`config.mk`:
```
export PLATFORM = asap7
export DESIGN_NAME = gpr_wb_sched_ysyx_23060136
export DESIGN_NICKNAME = d
export VERILOG_FILES = /design/src/rtl/gpr_sched_pkg_ysyx_23060136.sv /design/src/rtl/gpr_wb_sched_ysyx_23060136_rr_arb2.sv /design/src/rtl/gpr_wb_sched_ysyx_23060136.sv
export SDC_FILE = /design/constraint.sdc
export NUM_CORES = 1
export LEC_CHECK = 0
export BUFFER_PORTS_ARGS = -buffer_cell BUFx2_ASAP7_75t_R
export CAP_MARGIN = 0
export CORE_MARGIN = 1
export CORE_UTILIZATION = 40
export CORNER = TC
export DETAILED_ROUTE_END_ITERATION = 10
export PLACE_DENSITY = 0.67
export SETUP_SLACK_MARGIN = 30.0
export SYNTH_ARGS = -nofsm -noshare
export SYNTH_HDL_FRONTEND = slang
export SYNTH_SLANG_ARGS = --single-unit
```
`constraint.sdc`:
```
# times in ps, capacitances in fF
create_clock -name clk -period 650 [get_ports clk]
set_input_delay 65 -clock clk [delete_from_list [all_inputs] [get_ports clk]]
set_output_delay 65 -clock clk [all_outputs]
set_load 1 [all_outputs]
```
`src/rtl/gpr_sched_pkg_ysyx_23060136.sv`:
```
// Purpose: shared types and constants for the RV32E GPR writeback scheduler.
// Latency: n/a (declarations only).
// Backpressure: n/a. Exports NUM_GPR, XLEN, wb_grant_t, gpr_idx_t, popcount16().
package gpr_sched_pkg_ysyx_23060136;

  localparam int NUM_GPR = 16;
  localparam int XLEN    = 32;

  typedef enum logic {GNT_EXU, GNT_LSU} wb_grant_t;

  typedef logic [4:0] gpr_idx_t;

  // Number of set bits in a 16-bit register mask (0..16 fits in 5 bits).
  function automatic logic [4:0] popcount16(input logic [15:0] v);
    logic [4:0] c;
    c = '0;
    for (int i = 0; i < 16; i++) begin
      c = c + {4'b0000, v[i]};
    end
    return c;
  endfunction

endpackage

```
`src/rtl/gpr_wb_sched_ysyx_23060136_rr_arb2.sv`:
```
// Purpose: two-requester round-robin arbiter (EXU / LSU) with last-grant memory.
// Latency: grant is combinational from req; last_grant updates at the granting edge.
// Backpressure: a losing requester keeps req high until granted. Ports: clk, rst (async low), req_exu, req_lsu, gnt[1:0] (bit0 EXU, bit1 LSU).
module rr_arb2_ysyx_23060136
  import gpr_sched_pkg_ysyx_23060136::*;
(
  input  logic       clk,
  input  logic       rst,
  input  logic       req_exu,
  input  logic       req_lsu,
  output logic [1:0] gnt
);

  wb_grant_t last_grant_q, last_grant_d;

  always_comb begin
    gnt          = 2'b00;
    last_grant_d = last_grant_q;
    if (req_exu && req_lsu) begin
      // Conflict: favour whoever did not win last time.
      if (last_grant_q == GNT_EXU) gnt = 2'b10;
      else                         gnt = 2'b01;
    end else if (req_exu) begin
      gnt = 2'b01;
    end else if (req_lsu) begin
      gnt = 2'b10;
    end
    if (gnt[1])      last_grant_d = GNT_LSU;
    else if (gnt[0]) last_grant_d = GNT_EXU;
  end

  // Reset to EXU so that LSU wins the first conflict.
  always_ff @(posedge clk or negedge rst) begin
    if (!rst) last_grant_q <= GNT_EXU;
    else      last_grant_q <= last_grant_d;
  end

endmodule

```
`src/rtl/gpr_wb_sched_ysyx_23060136.sv`:
```
// Purpose: GPR busy scoreboard (RAW/WAW issue stall) plus single write-port scheduler for EXU/LSU writeback.
// Latency: grant in cycle N -> RegWr/WBU_rd/rf_busW in N+1 -> busy clear at end of N+1; dependent issue ready in N+2.
// Backpressure: issue_ready drops on hazard; exu/lsu_wb_ready is the combinational grant. Outputs: RegWr/WBU_rd/rf_busW, outstanding, wb_err.
module gpr_wb_sched_ysyx_23060136
  import gpr_sched_pkg_ysyx_23060136::*;
(
  input  logic            clk,
  input  logic            rst,
  input  logic            issue_valid,
  input  logic [4:0]      issue_rs1,
  input  logic [4:0]      issue_rs2,
  input  logic [4:0]      issue_rd,
  input  logic            issue_wen,
  output logic            issue_ready,
  input  logic            exu_wb_valid,
  input  logic [4:0]      exu_wb_rd,
  input  logic [XLEN-1:0] exu_wb_data,
  output logic            exu_wb_ready,
  input  logic            lsu_wb_valid,
  input  logic [4:0]      lsu_wb_rd,
  input  logic [XLEN-1:0] lsu_wb_data,
  output logic            lsu_wb_ready,
  output logic            RegWr,
  output logic [4:0]      WBU_rd,
  output logic [XLEN-1:0] rf_busW,
  output logic [4:0]      outstanding,
  output logic            wb_err
);

  logic [NUM_GPR-1:0] busy_q, busy_d;
  logic [4:0]         outstanding_q, outstanding_d;
  logic               reg_wr_q, reg_wr_d;
  gpr_idx_t           wbu_rd_q, wbu_rd_d;
  logic [XLEN-1:0]    bus_w_q, bus_w_d;
  logic               wb_err_q, wb_err_d;

  logic [1:0]      gnt;
  logic            wb_fire;
  gpr_idx_t        wb_rd;
  logic [XLEN-1:0] wb_data;
  logic [3:0]      rs1_idx, rs2_idx, rd_idx, wb_idx;
  logic            hz, issue_fire;

  // Only the low four index bits address the RV32E file.
  logic unused_idx_bits;
  assign unused_idx_bits = ^{issue_rs1[4], issue_rs2[4], issue_rd[4]};

  assign rs1_idx = issue_rs1[3:0];
  assign rs2_idx = issue_rs2[3:0];
  assign rd_idx  = issue_rd[3:0];

  rr_arb2_ysyx_23060136 u_arb (
    .clk     (clk),
    .rst     (rst),
    .req_exu (exu_wb_valid),
    .req_lsu (lsu_wb_valid),
    .gnt     (gnt)
  );

  assign exu_wb_ready = gnt[0];
  assign lsu_wb_ready = gnt[1];
  assign wb_fire      = gnt[0] | gnt[1];
  assign wb_rd        = gnt[1] ? lsu_wb_rd   : exu_wb_rd;
  assign wb_data      = gnt[1] ? lsu_wb_data : exu_wb_data;
  assign wb_idx       = wb_rd[3:0];

  assign hz = ((rs1_idx != 4'd0) && busy_q[rs1_idx]) ||
              ((rs2_idx != 4'd0) && busy_q[rs2_idx]) ||
              (issue_wen && (rd_idx != 4'd0) && busy_q[rd_idx]);
  assign issue_ready = ~hz;
  assign issue_fire  = issue_valid & issue_ready;

  always_comb begin
    busy_d   = busy_q;
    reg_wr_d = 1'b0;
    wbu_rd_d = wbu_rd_q;
    bus_w_d  = bus_w_q;
    wb_err_d = wb_err_q;

    // Clear at the edge where the file captures the data; the WAW check
    // guarantees this never collides with a set on the same index.
    if (reg_wr_q) busy_d[wbu_rd_q[3:0]] = 1'b0;
    if (issue_fire && issue_wen && (rd_idx != 4'd0)) busy_d[rd_idx] = 1'b1;
    busy_d[0] = 1'b0;

    if (wb_fire) begin
      reg_wr_d = (wb_idx != 4'd0);
      wbu_rd_d = wb_rd;
      bus_w_d  = wb_data;
      if ((wb_idx != 4'd0) && !busy_q[wb_idx]) wb_err_d = 1'b1;
    end

    outstanding_d = popcount16(busy_d);
  end

  always_ff @(posedge clk or negedge rst) begin
    if (!rst) begin
      busy_q        <= '0;
      outstanding_q <= '0;
      reg_wr_q      <= 1'b0;
      wbu_rd_q      <= '0;
      bus_w_q       <= '0;
      wb_err_q      <= 1'b0;
    end else begin
      busy_q        <= busy_d;
      outstanding_q <= outstanding_d;
      reg_wr_q      <= reg_wr_d;
      wbu_rd_q      <= wbu_rd_d;
      bus_w_q       <= bus_w_d;
      wb_err_q      <= wb_err_d;
    end
  end

  assign RegWr       = reg_wr_q;
  assign WBU_rd      = wbu_rd_q;
  assign rf_busW     = bus_w_q;
  assign outstanding = outstanding_q;
  assign wb_err      = wb_err_q;

endmodule

```
==> results of run 1 <==
worst max path at each step:
stage | startpoint | end | slack, ps | cells after the start
after global routing | busy_q[5]$_DFF_PN0_ | outstanding[3]$_DFF_PN0_ | -31 | 18
after global placement | issue_rs1[0] | outstanding[3]$_DFF_PN0_ | -40 | 19
after detailed placement | issue_rs1[0] | outstanding[3]$_DFF_PN0_ | -45 | 19
final | busy_q[15]$_DFF_PN0_ | outstanding[3]$_DFF_PN0_ | -14 | 18
after CTS | busy_q[5]$_DFF_PN0_ | outstanding[3]$_DFF_PN0_ | -11 | 18
after floorplan | issue_rs1[0] | outstanding[3]$_DFF_PN0_ | 6 | 20
synthesized netlist by cell type:
library cell	n	area [um2]
INVx1	83	3.63
AO21x1	72	6.30
AND2x2	61	5.34
DFFASRHQNx1	59	22.4
AO32x1	39	4.55
BUFx2	32	2.33
NAND2x1	29	2.54
OA211x2	27	3.15
OA21x2	22	2.25
AND5x1	10	1.17
AOI21x1	10	1.17
FAx1	10	2.04
AND3x1	8	0.700
BUFx6f	7	1.02
OR5x1	7	0.816
AND4x1	6	0.612
AO21x2	6	0.612
NOR2x1	6	0.525
OR3x1	6	0.525
OR4x1	6	0.612
AO211x2	3	0.700
AO32x2	3	0.394
AOI211x1	3	0.525
BUFx3	3	0.262
BUFx12f	2	0.525
INVx2	2	0.117
INVx3	2	0.146
MAJx2	2	0.262
NAND3x1	2	0.321
OAI21x1	2	0.233
XNOR2x2	2	0.321
AND4x2	1	0.117
AO221x1	1	0.146
BUFx4f	1	0.117
NAND3x2	1	0.292
OA31x2	1	0.219
OA33x2	1	0.146
TIEHIx1	1	0.0437
TIELOx1	1	0.0437
flip-flops by register name (all words and copies together) (netlist names):
name / flops
wb_err: 1
busy_q: 15
rf_busW: 32
RegWr: 1
outstanding: 4
u_arb.last_grant_q: 1
WBU_rd: 5
repair_timing:
| action | in CTS | in global routing |
|---|---|---|
| setup endpoints to repair | 4 | 4 |
| setup buffers | 5 | 3 |
| pin swaps | 3 | 3 |
| gates resized for setup | 0 | 2 |
| cloned | 0 | 1 |
cell type report:
type | count | area share, %
inverters | 87 | 4.67
multi-input cells | 348 | 43.6
clock buffers | 15 | 2.20
tie cells | 60 | 3.12
well taps | 94 | 3.26
repair buffers | 180 | 16.5
flip-flops and latches | 59 | 26.6
stage by stage:
stage | setup TNS, ps | power (mW) | util, % | instance area (um2) | hold WS (ps)
global route | -77.4 | 0.423 | 51.3 | 84.0 | 16.4
floorplan | 0 | 0.266 | - | 69.9 | 43.8
finish | -26.7 | 0.408 | 51.3 | 84.0 | 21.6
CTS | -14.6 | 0.408 | 51.1 | 83.6 | 20.0
global placement | -122 | 0.314 | 49.6 | 81.3 | 71.0
detailed placement | -137 | 0.316 | 49.6 | 81.3 | 73.0
routing by layer:
layer	routed length (um)	part of all wire, %	vias up	GRT usage (%)
M1	-	-	2229	-
M2	618	34	3189	21.1
M3	851	47	514	18.5
M4	224	12	115	3.86
M5	114	6.3	2	3.33
M6	0	0	2	0
M7	0	0	-	0
where the power goes:
group | internal (mW) | switching (mW)
logic | 0.0967 | 0.103
clock network | 0.0520 | 0.0379
registers | 0.108 | 0.0101
logic make-up after synthesis:
kind of cell             after synthesis
AND/OR/NAND/NOR                      143
flip-flops                            59
buffers and inverters                132
adder cells (fa/ha/maj)               12
AO/OA/AOI/OAI                        190
XOR/XNOR                               2
other                                  2
cells in the final DEF, fill, tap and decap left out, drive strengths merged:
master       n
XNOR2        2
AOI211       3
AND4         8
AO211        3
TIELO        1
FA          10
OAI21        2
INV         87
NAND2       29
AO32        42
OR3          6
NAND3        3
AO221        1
OA21        22
MAJ          2
DFFASRHQN   59
AND2        61
OA211       27
BUF        195
OA31         1
AND3         8
OR5          7
AND5        10
AOI21       10
OA33         1
OR4          6
TIEHI       59
NOR2         6
AO21        78
==> qor.csv, run 1 <==
metric;value;unit
fill count;852;
Skew-Pair Late Insertion Delay;62;ps
setup slack at placement;-45.0;ps
Clock Path Buffers;2;
Routed Antenna Nets;0;
maxcap violations;0;
CTS Buf Count;9;
ratio of cells with drive above 1 in the final layout;44.2;%
fin nets;850;
crit share post-route;102;%
clock sink count;59;
Adder-Cell Fraction of Synth Area;3.43;%
post-synthesis sequential area ratio;33.3;%
Layout Area Growth over Synthesis;25.1;%
worst vdd ir;1.61;mV
routed len/inst;2.15;um
Yosys reg bits;59;
router iterations before antenna repair;4;
Final HPWL DP;1350;um
largest net degree at the start of global routing;73;
# port buffers;137;
Final Max Slew Viols;0;
Critical Path Most Common Cell;FAx1;
Worst Hold Class;in -> reg;
vias in the first global route;5455;
Hold Path Depth;2;
Via density;7.18;
sequential cell area;22.4;um2
synthesized area per cell;0.124;um2
Reg2Reg Depth;18;
YS warnings;1;
cell row count;47;
status;complete, but fails checks;
antenna cells;0;
slew margin rel.;31.4;%
Placed Cells;819;
final WL;1810;um
Synth Instances;540;
Die Height;15.0;um
Hold Path Origin;lsu_wb_data[15];
worst path cell trace;NAND2x1 > OA211x2 > OA33x2 > NAND3x2 > AND5x1 > AO21x2 > FAx1 > INVx1 > FAx1 > INVx1 > FAx1 > INVx1 > FAx1 > INVx1 > FAx1 > MAJx2 > MAJx2 > INVx2;
PwrDens;4860;nW/um2
Setup crit start kind;flop;
Hold Buf Count CTS;0;
Critical Path AT;709;ps
synthesized area;67.2;um2
initial drt markers;244;
FF-to-FF Start;busy_q[15]$_DFF_PN0_;
final setup fails;3;
Die Wd;15.0;um
Yosys cell types;39;
CP Data Required Time;695;ps
Compound-Gate Fraction of Synth Area;30.3;%
XOR/XNOR Fraction of Synth Area;0.478;%
TritonCTS clock tree;done;
Residual DRC;0;
CTS clk-pin slew, worst paths;20;ps
Layout Cells excl Fill;843;
# IOs;142;
worst r2r dst;outstanding[3]$_DFF_PN0_;
post-route setup slack;-14.1;ps
GRT overflow;0;
hold endpoint;rf_busW[15]$_DFFE_PN0P_;
WS Path Type;reg -> reg;
final hold vios;0;
final setup skew;4.04;ps
largest family of logic cells by synthesized area;compound AO/OA/AOI/OAI gates;
Crit. End Element;flop;
GPL Wtd Cong;0.586;
failing checks;negative setup slack;
DR vias;6051;
Initial Utilization;41.0;%
Final min period;664;ps
CP top delay family;adder cells;
core box area;164;um2
crit path max fanout;6;
leakage;60.9;nW
multi-input logic area;36.7;um2
simple-gate share of the synthesized area;20.2;%
RSZ-0062 raised after global routing;yes;
H-tree depth;3;
first-pass GRT wire length;2750;um
worst-margin pin slew;220;ps
Die Area;224;um2
reg2reg setup slack;-14;ps
Worst path max stage delay;79;ps
clock root buffer;BUFx4;
fmax;1510;MHz
WP buf/inv;5;
gr usage total;9.53;%
Crit-path slowest cell;DFFASRHQNx1;
Power figures use the tool's default switching activity.
==> inputs of run 2 (changes only) <==
Settings changed: RECOVER_POWER set to 100.
==> qor.csv, run 2 (synthesized netlist as in run 1, its figures left out) <==
metric;value;unit;change
status;complete, but fails checks;;
failing checks;negative setup slack;;
ratio of cells with drive above 1 in the final layout;44.1;%;-0.13 points
total power;0.408;mW;about the same
clock root buffer;BUFx4;;
clock sink count;59;;unchanged
cell area after layout;84.0;um2;about the same
Final HPWL DP;1350;um;unchanged
final hold vios;0;;unchanged
final setup skew;4.04;ps;unchanged
Layout Area Growth over Synthesis;25.1;%;about the same
CP startpoint;busy_q[15]$_DFF_PN0_;;
Crit path depth;18;;unchanged
PwrDens;4860;nW/um2;about the same
Critical Path AT;709;ps;about the same
most common cell after layout, fill and taps aside;BUFx2;;
Die Area;224;um2;unchanged
# IOs;142;;unchanged
FF-to-FF Start;busy_q[15]$_DFF_PN0_;;
slew margin rel.;8.00;%;-23 points
maxcap violations;0;;unchanged
fmax;1510;MHz;unchanged
reg2reg setup slack;-14;ps;about the same
Die Wd;15.0;um;unchanged
worst hold slack;21.6;ps;unchanged
cell row count;47;;unchanged
CTS Buf Count;9;;unchanged
Hold Buf Count CTS;0;;unchanged
WS Path Type;reg -> reg;;
Initial Utilization;41.0;%;unchanged
crit path max fanout;6;;unchanged
worst path cell trace;NAND2x1 > OA211x2 > OA33x2 > NAND3x2 > AND5x1 > AO21x2 > FAx1 > INVx1 > FAx1 > INVx1 > FAx1 > INVx1 > FAx1 > INVx1 > FAx1 > MAJx2 > MAJx2 > INVx2;;
setup TNS;-26.7;ps;unchanged
Final min period;664;ps;unchanged
Crit-path slowest cell;DFFASRHQNx1;;
fin nets;850;;unchanged
CTS clk-pin slew, worst paths;20;ps;about the same
gr usage total;9.53;%;unchanged
crit share post-route;102;%;unchanged
TritonCTS clock tree;done;;
Setup crit start kind;flop;;
leading cell types in the layout, fill and taps excluded;140 x BUFx2, 82 x INVx1, 72 x AO21x1;;
Worst path max stage delay;79;ps;about the same
worst r2r dst;outstanding[3]$_DFF_PN0_;;
core box area;164;um2;unchanged
RSZ-0062 raised after global routing;yes;;
leakage;60.9;nW;about the same
CP Data Required Time;695;ps;about the same
GPL Wtd Cong;0.586;;unchanged
Clock Path Buffers;2;;unchanged
setup slack at placement;-45.0;ps;unchanged
Residual DRC;0;;unchanged
worst vdd ir;1.61;mV;about the same
Critical Path Most Common Cell;FAx1;;
crit path to;outstanding[3]$_DFF_PN0_;;
worst-margin pin slew;294;ps;+74.9 ps
Final Max Slew Viols;0;;unchanged
Skew-Pair Late Insertion Delay;62;ps;about the same
vias in the first global route;5455;;unchanged
Worst Hold Class;in -> reg;;
DR vias;6051;;unchanged
Post-DP Area;81.3;um2;unchanged
Via density;7.18;;unchanged
first-pass GRT wire length;2750;um;unchanged
router iterations before antenna repair;4;;unchanged
max FFs per register;32;;unchanged
GRT overflow;0;;unchanged
routed len/inst;2.15;um;unchanged
initial drt markers;244;;unchanged
Routed Antenna Nets;0;;unchanged
H-tree depth;3;;unchanged
Die Height;15.0;um;unchanged
final setup fails;3;;unchanged
final WL;1810;um;unchanged
# port buffers;137;;unchanged
CP top delay family;adder cells;;
antenna cells;0;;unchanged
largest net degree at the start of global routing;73;;unchanged
Crit. End Element;flop;;
Reg2Reg Depth;18;;unchanged
WP buf/inv;5;;unchanged
post-route setup slack;-14.1;ps;unchanged
[run 2: cell types whose count changed in the layout (fill, tap and decap cells not counted)]
cell / before / now
BUFx2: 139 / 140
BUFx3: 41 / 40
INVx1: 81 / 82
INVx2: 4 / 3
[run 2: worst min path at each step]
stage | depth (start not counted) | from | end | slack [ps]
floorplan | 0 | rst | RegWr$_DFF_PN0_ | 44
global placement | 2 | wb_err$_DFFE_PN0P_ | wb_err$_DFFE_PN0P_ | 71
detailed placement | 2 | wb_err$_DFFE_PN0P_ | wb_err$_DFFE_PN0P_ | 73
CTS | 2 | lsu_wb_data[15] | rf_busW[15]$_DFFE_PN0P_ | 20
global route | 2 | lsu_wb_data[14] | rf_busW[14]$_DFFE_PN0P_ | 16
finish | 2 | lsu_wb_data[15] | rf_busW[15]$_DFFE_PN0P_ | 22
[run 2: layer usage]
layer  routed length (um)  vias up  track usage (%)
M1                      -     2229                -
M2                    618     3189             21.1
M3                    851      514             18.5
M4                    224      115             3.86
M5                    114        2             3.33
M6                      0        2                0
M7                      0        -                0
[run 2: timing repair]
item                       in CTS  in global routing
gates cloned                    0                  1
setup buffers                   5                  3
resized for setup               0                  2
pin swaps                       3                  3
setup endpoints to repair       4                  4
[run 2: final cells by class]
cell class,count,area (um2)
Clock buffer,15,1.85
Fill cell,853,79.8
Inverter,87,3.91
Multi-Input combinational cell,348,36.7
Sequential cell,59,22.4
Tap cell,94,2.74
Tie cell,60,2.62
Timing Repair Buffer,180,13.9
[run 2: per-stage QoR]
step | cells | utilization, %
after global placement | 819 | 49.6
after global routing | 843 | 51.3
after detailed placement | 819 | 49.6
after CTS | 839 | 51.1
after floorplan | 598 | -
final | 843 | 51.3
[run 2: power by group]
part / switching (mW) / leakage, nW / internal (mW)
registers: 0.0100 / 10.0 / 0.108
logic: 0.103 / 48.5 / 0.0968
clock network: 0.0379 / 2.37 / 0.0520
[run 2: worst reg2reg max path: stages, from the launching register on]
cell,delay [ps]
DFFASRHQNx1,79
NAND2x1,15
OA211x2,37
OA33x2,45
NAND3x2,27
AND5x1,43
AO21x2,26
FAx1,46
INVx1,23
FAx1,45
INVx1,19
FAx1,40
INVx1,17
FAx1,65
INVx1,18
FAx1,28
MAJx2,36
MAJx2,30
INVx2,8
==> inputs of run 3 (changes only) <==
Settings changed: SETUP_SLACK_MARGIN 30.0 to unset.
==> qor.csv, run 3 (synthesized netlist as in run 1, its figures left out) <==
metric;value;unit;change
Routed Antenna Nets;0;;unchanged
Hold Path Depth;2;;unchanged
cell area after layout;83.7;um2;-0.33%
WS Path Type;reg -> reg;;
most common cell after layout, fill and taps aside;BUFx2;;
largest net degree at the start of global routing;73;;unchanged
worst-margin pin slew;270;ps;-24.1 ps
leading cell types in the layout, fill and taps excluded;140 x BUFx2, 82 x INVx1, 72 x AO21x1;;
final setup skew;4.44;ps;+0.404 ps
crit path max fanout;6;;unchanged
status;complete, but fails checks;;
Via density;7.17;;about the same
# IOs;142;;unchanged
CTS clk-pin slew, worst paths;20;ps;about the same
Residual DRC;0;;unchanged
fin nets;847;;-0.35%
gr usage total;9.52;%;-0.012 points
Critical Path Most Common Cell;FAx1;;
DR vias;6024;;-0.45%
WP buf/inv;5;;unchanged
Switching Share;37.2;%;+0.14 points
final WL;1790;um;-1.3%
Placed Cells;822;;+0.37%
Worst Hold Class;in -> reg;;
post-route setup slack;-25.7;ps;-11.6 ps
Post-DP Area;81.6;um2;+0.39%
ratio of cells with drive above 1 in the final layout;44.0;%;-0.091 points
H-tree depth;3;;unchanged
cell row count;47;;unchanged
vias in the first global route;5416;;-0.71%
Crit. End Element;flop;;
fmax;1480;MHz;-1.7%
PwrDens;4850;nW/um2;-0.12%
antenna cells;0;;unchanged
Final HPWL DP;1360;um;+0.91%
Skew-Pair Late Insertion Delay;62;ps;about the same
Hold Path Origin;lsu_wb_data[26];;
GPL Wtd Cong;0.569;;-2.9%
Power Internal;0.255;mW;-0.68%
setup slack at placement;-56.7;ps;-11.7 ps
routed len/inst;2.13;um;-0.92%
GRT overflow;0;;unchanged
final setup fails;3;;unchanged
routed length on M2;608;um;-1.6%
Crit path depth;18;;unchanged
first-pass GRT wire length;2760;um;+0.36%
Setup crit start kind;flop;;
Routed M3 length;840;um;-1.3%
CP top delay family;adder cells;;
clock root buffer;BUFx4;;
max FFs per register;32;;unchanged
setup TNS;-61.4;ps;-34.7 ps
CTS Buf Count;9;;unchanged
RSZ-0062 raised after global routing;yes;;
combinational group share of total power;48.7;%;-0.3 points
clock sink count;59;;unchanged
Layout Cells excl Fill;840;;-0.36%
worst vdd ir;1.46;mV;-8.8%
# port buffers;137;;unchanged
Clk pwr share;22.2;%;+0.2 points
Die Height;15.0;um;unchanged
Reg2Reg Depth;18;;unchanged
hold endpoint;rf_busW[26]$_DFFE_PN0P_;;
Die Wd;15.0;um;unchanged
Clock Path Buffers;2;;unchanged
Final min period;676;ps;+11.6 ps
CP Data Required Time;695;ps;about the same
M4 wire length;226;um;+0.89%
Critical Path AT;720;ps;+12 ps
Top Metal Used;M5;;
Die Area;224;um2;unchanged
failing checks;negative setup slack;;
initial drt markers;208;;-15%
sequential fraction of design power;29.1;%;+0.2 points
Final Max Slew Viols;0;;unchanged
FF-to-FF Start;busy_q[15]$_DFF_PN0_;;
Switch Pwr;0.151;mW;about the same
Crit-path slowest cell;DFFASRHQNx1;;
Worst path max stage delay;80;ps;about the same
core box area;164;um2;unchanged
worst r2r dst;outstanding[3]$_DFF_PN0_;;
router iterations before antenna repair;4;;unchanged
Layout Area Growth over Synthesis;24.7;%;
crit share post-route;104;%;+1.8 points
Initial Utilization;41.0;%;unchanged
TritonCTS clock tree;done;;
slew margin rel.;15.5;%;+7.5 points
final hold vios;0;;unchanged
maxcap violations;0;;unchanged
reg2reg setup slack;-26;ps;-12 ps
leakage;60.3;nW;-0.89%
worst path cell trace;NAND2x1 > OA211x2 > OA33x2 > NAND3x2 > AND5x1 > AO21x2 > FAx1 > INVx1 > FAx1 > INVx1 > FAx1 > INVx1 > FAx1 > INVx1 > FAx1 > MAJx2 > MAJx2 > INVx2;;
run 3: area by class of cell:
type	count	area [um2]
Clock buffer	15	1.85
Tie cell	60	2.62
Tap cell	94	2.74
Sequential cell	59	22.4
Inverter	87	3.91
Fill cell	909	80.0
Multi-Input combinational cell	347	36.6
Timing Repair Buffer	178	13.7
run 3: worst max-delay path by stage:
stage                              start                       end
finish              busy_q[15]$_DFF_PN0_  outstanding[3]$_DFF_PN0_
global route         busy_q[5]$_DFF_PN0_  outstanding[3]$_DFF_PN0_
CTS                 busy_q[15]$_DFF_PN0_  outstanding[3]$_DFF_PN0_
detailed placement          issue_rs1[0]  outstanding[3]$_DFF_PN0_
global placement            issue_rs1[0]  outstanding[3]$_DFF_PN0_
floorplan                   issue_rs1[0]  outstanding[3]$_DFF_PN0_
run 3: layer usage:
metal | vias up | track usage [%]
M1 | 2220 | -
M2 | 3170 | 21.4
M3 | 528 | 18.4
M4 | 106 | 3.09
M5 | 0 | 3.85
M6 | 0 | 0
M7 | - | 0
run 3: worst reg2reg max path: cells and delay by family, from the launching register on:
| kind | cells | stage delay (ps) |
|---|---|---|
| flops | 1 | 80 |
| buf+inv | 5 | 88 |
| fa+ha+maj | 7 | 298 |
| compound gates | 3 | 110 |
| simple gates | 3 | 83 |
run 3: power by group through the flow:
stage / logic (mW) / clock network, mW / registers (mW)
2_1_floorplan: 0.146 / 0 / 0.119
3_3_place_gp: 0.192 / 0 / 0.121
3_5_place_dp: 0.196 / 0 / 0.120
4_1_cts: 0.199 / 0.0914 / 0.118
5_1_grt: 0.209 / 0.0948 / 0.119
6_report: 0.198 / 0.0901 / 0.118
run 3: metrics by stage:
| stage | total power, mW | hold WS, ps | utilization [%] |
|---|---|---|---|
| after global routing | 0.423 | 17.4 | 51.1 |
| after detailed placement | 0.317 | 73.8 | 49.8 |
| after floorplan | 0.265 | 43.8 | - |
| after CTS | 0.409 | 20.3 | 51.1 |
| final | 0.406 | 22.0 | 51.1 |
| after global placement | 0.313 | 71.1 | 49.8 |
run 3: timing repair:
item,in CTS,in global routing
pin swaps,14,3
setup buffers,3,0
hold endpoints to repair,0,0
resized for setup,1,1
setup endpoints to repair,3,4
hold buffers,0,0
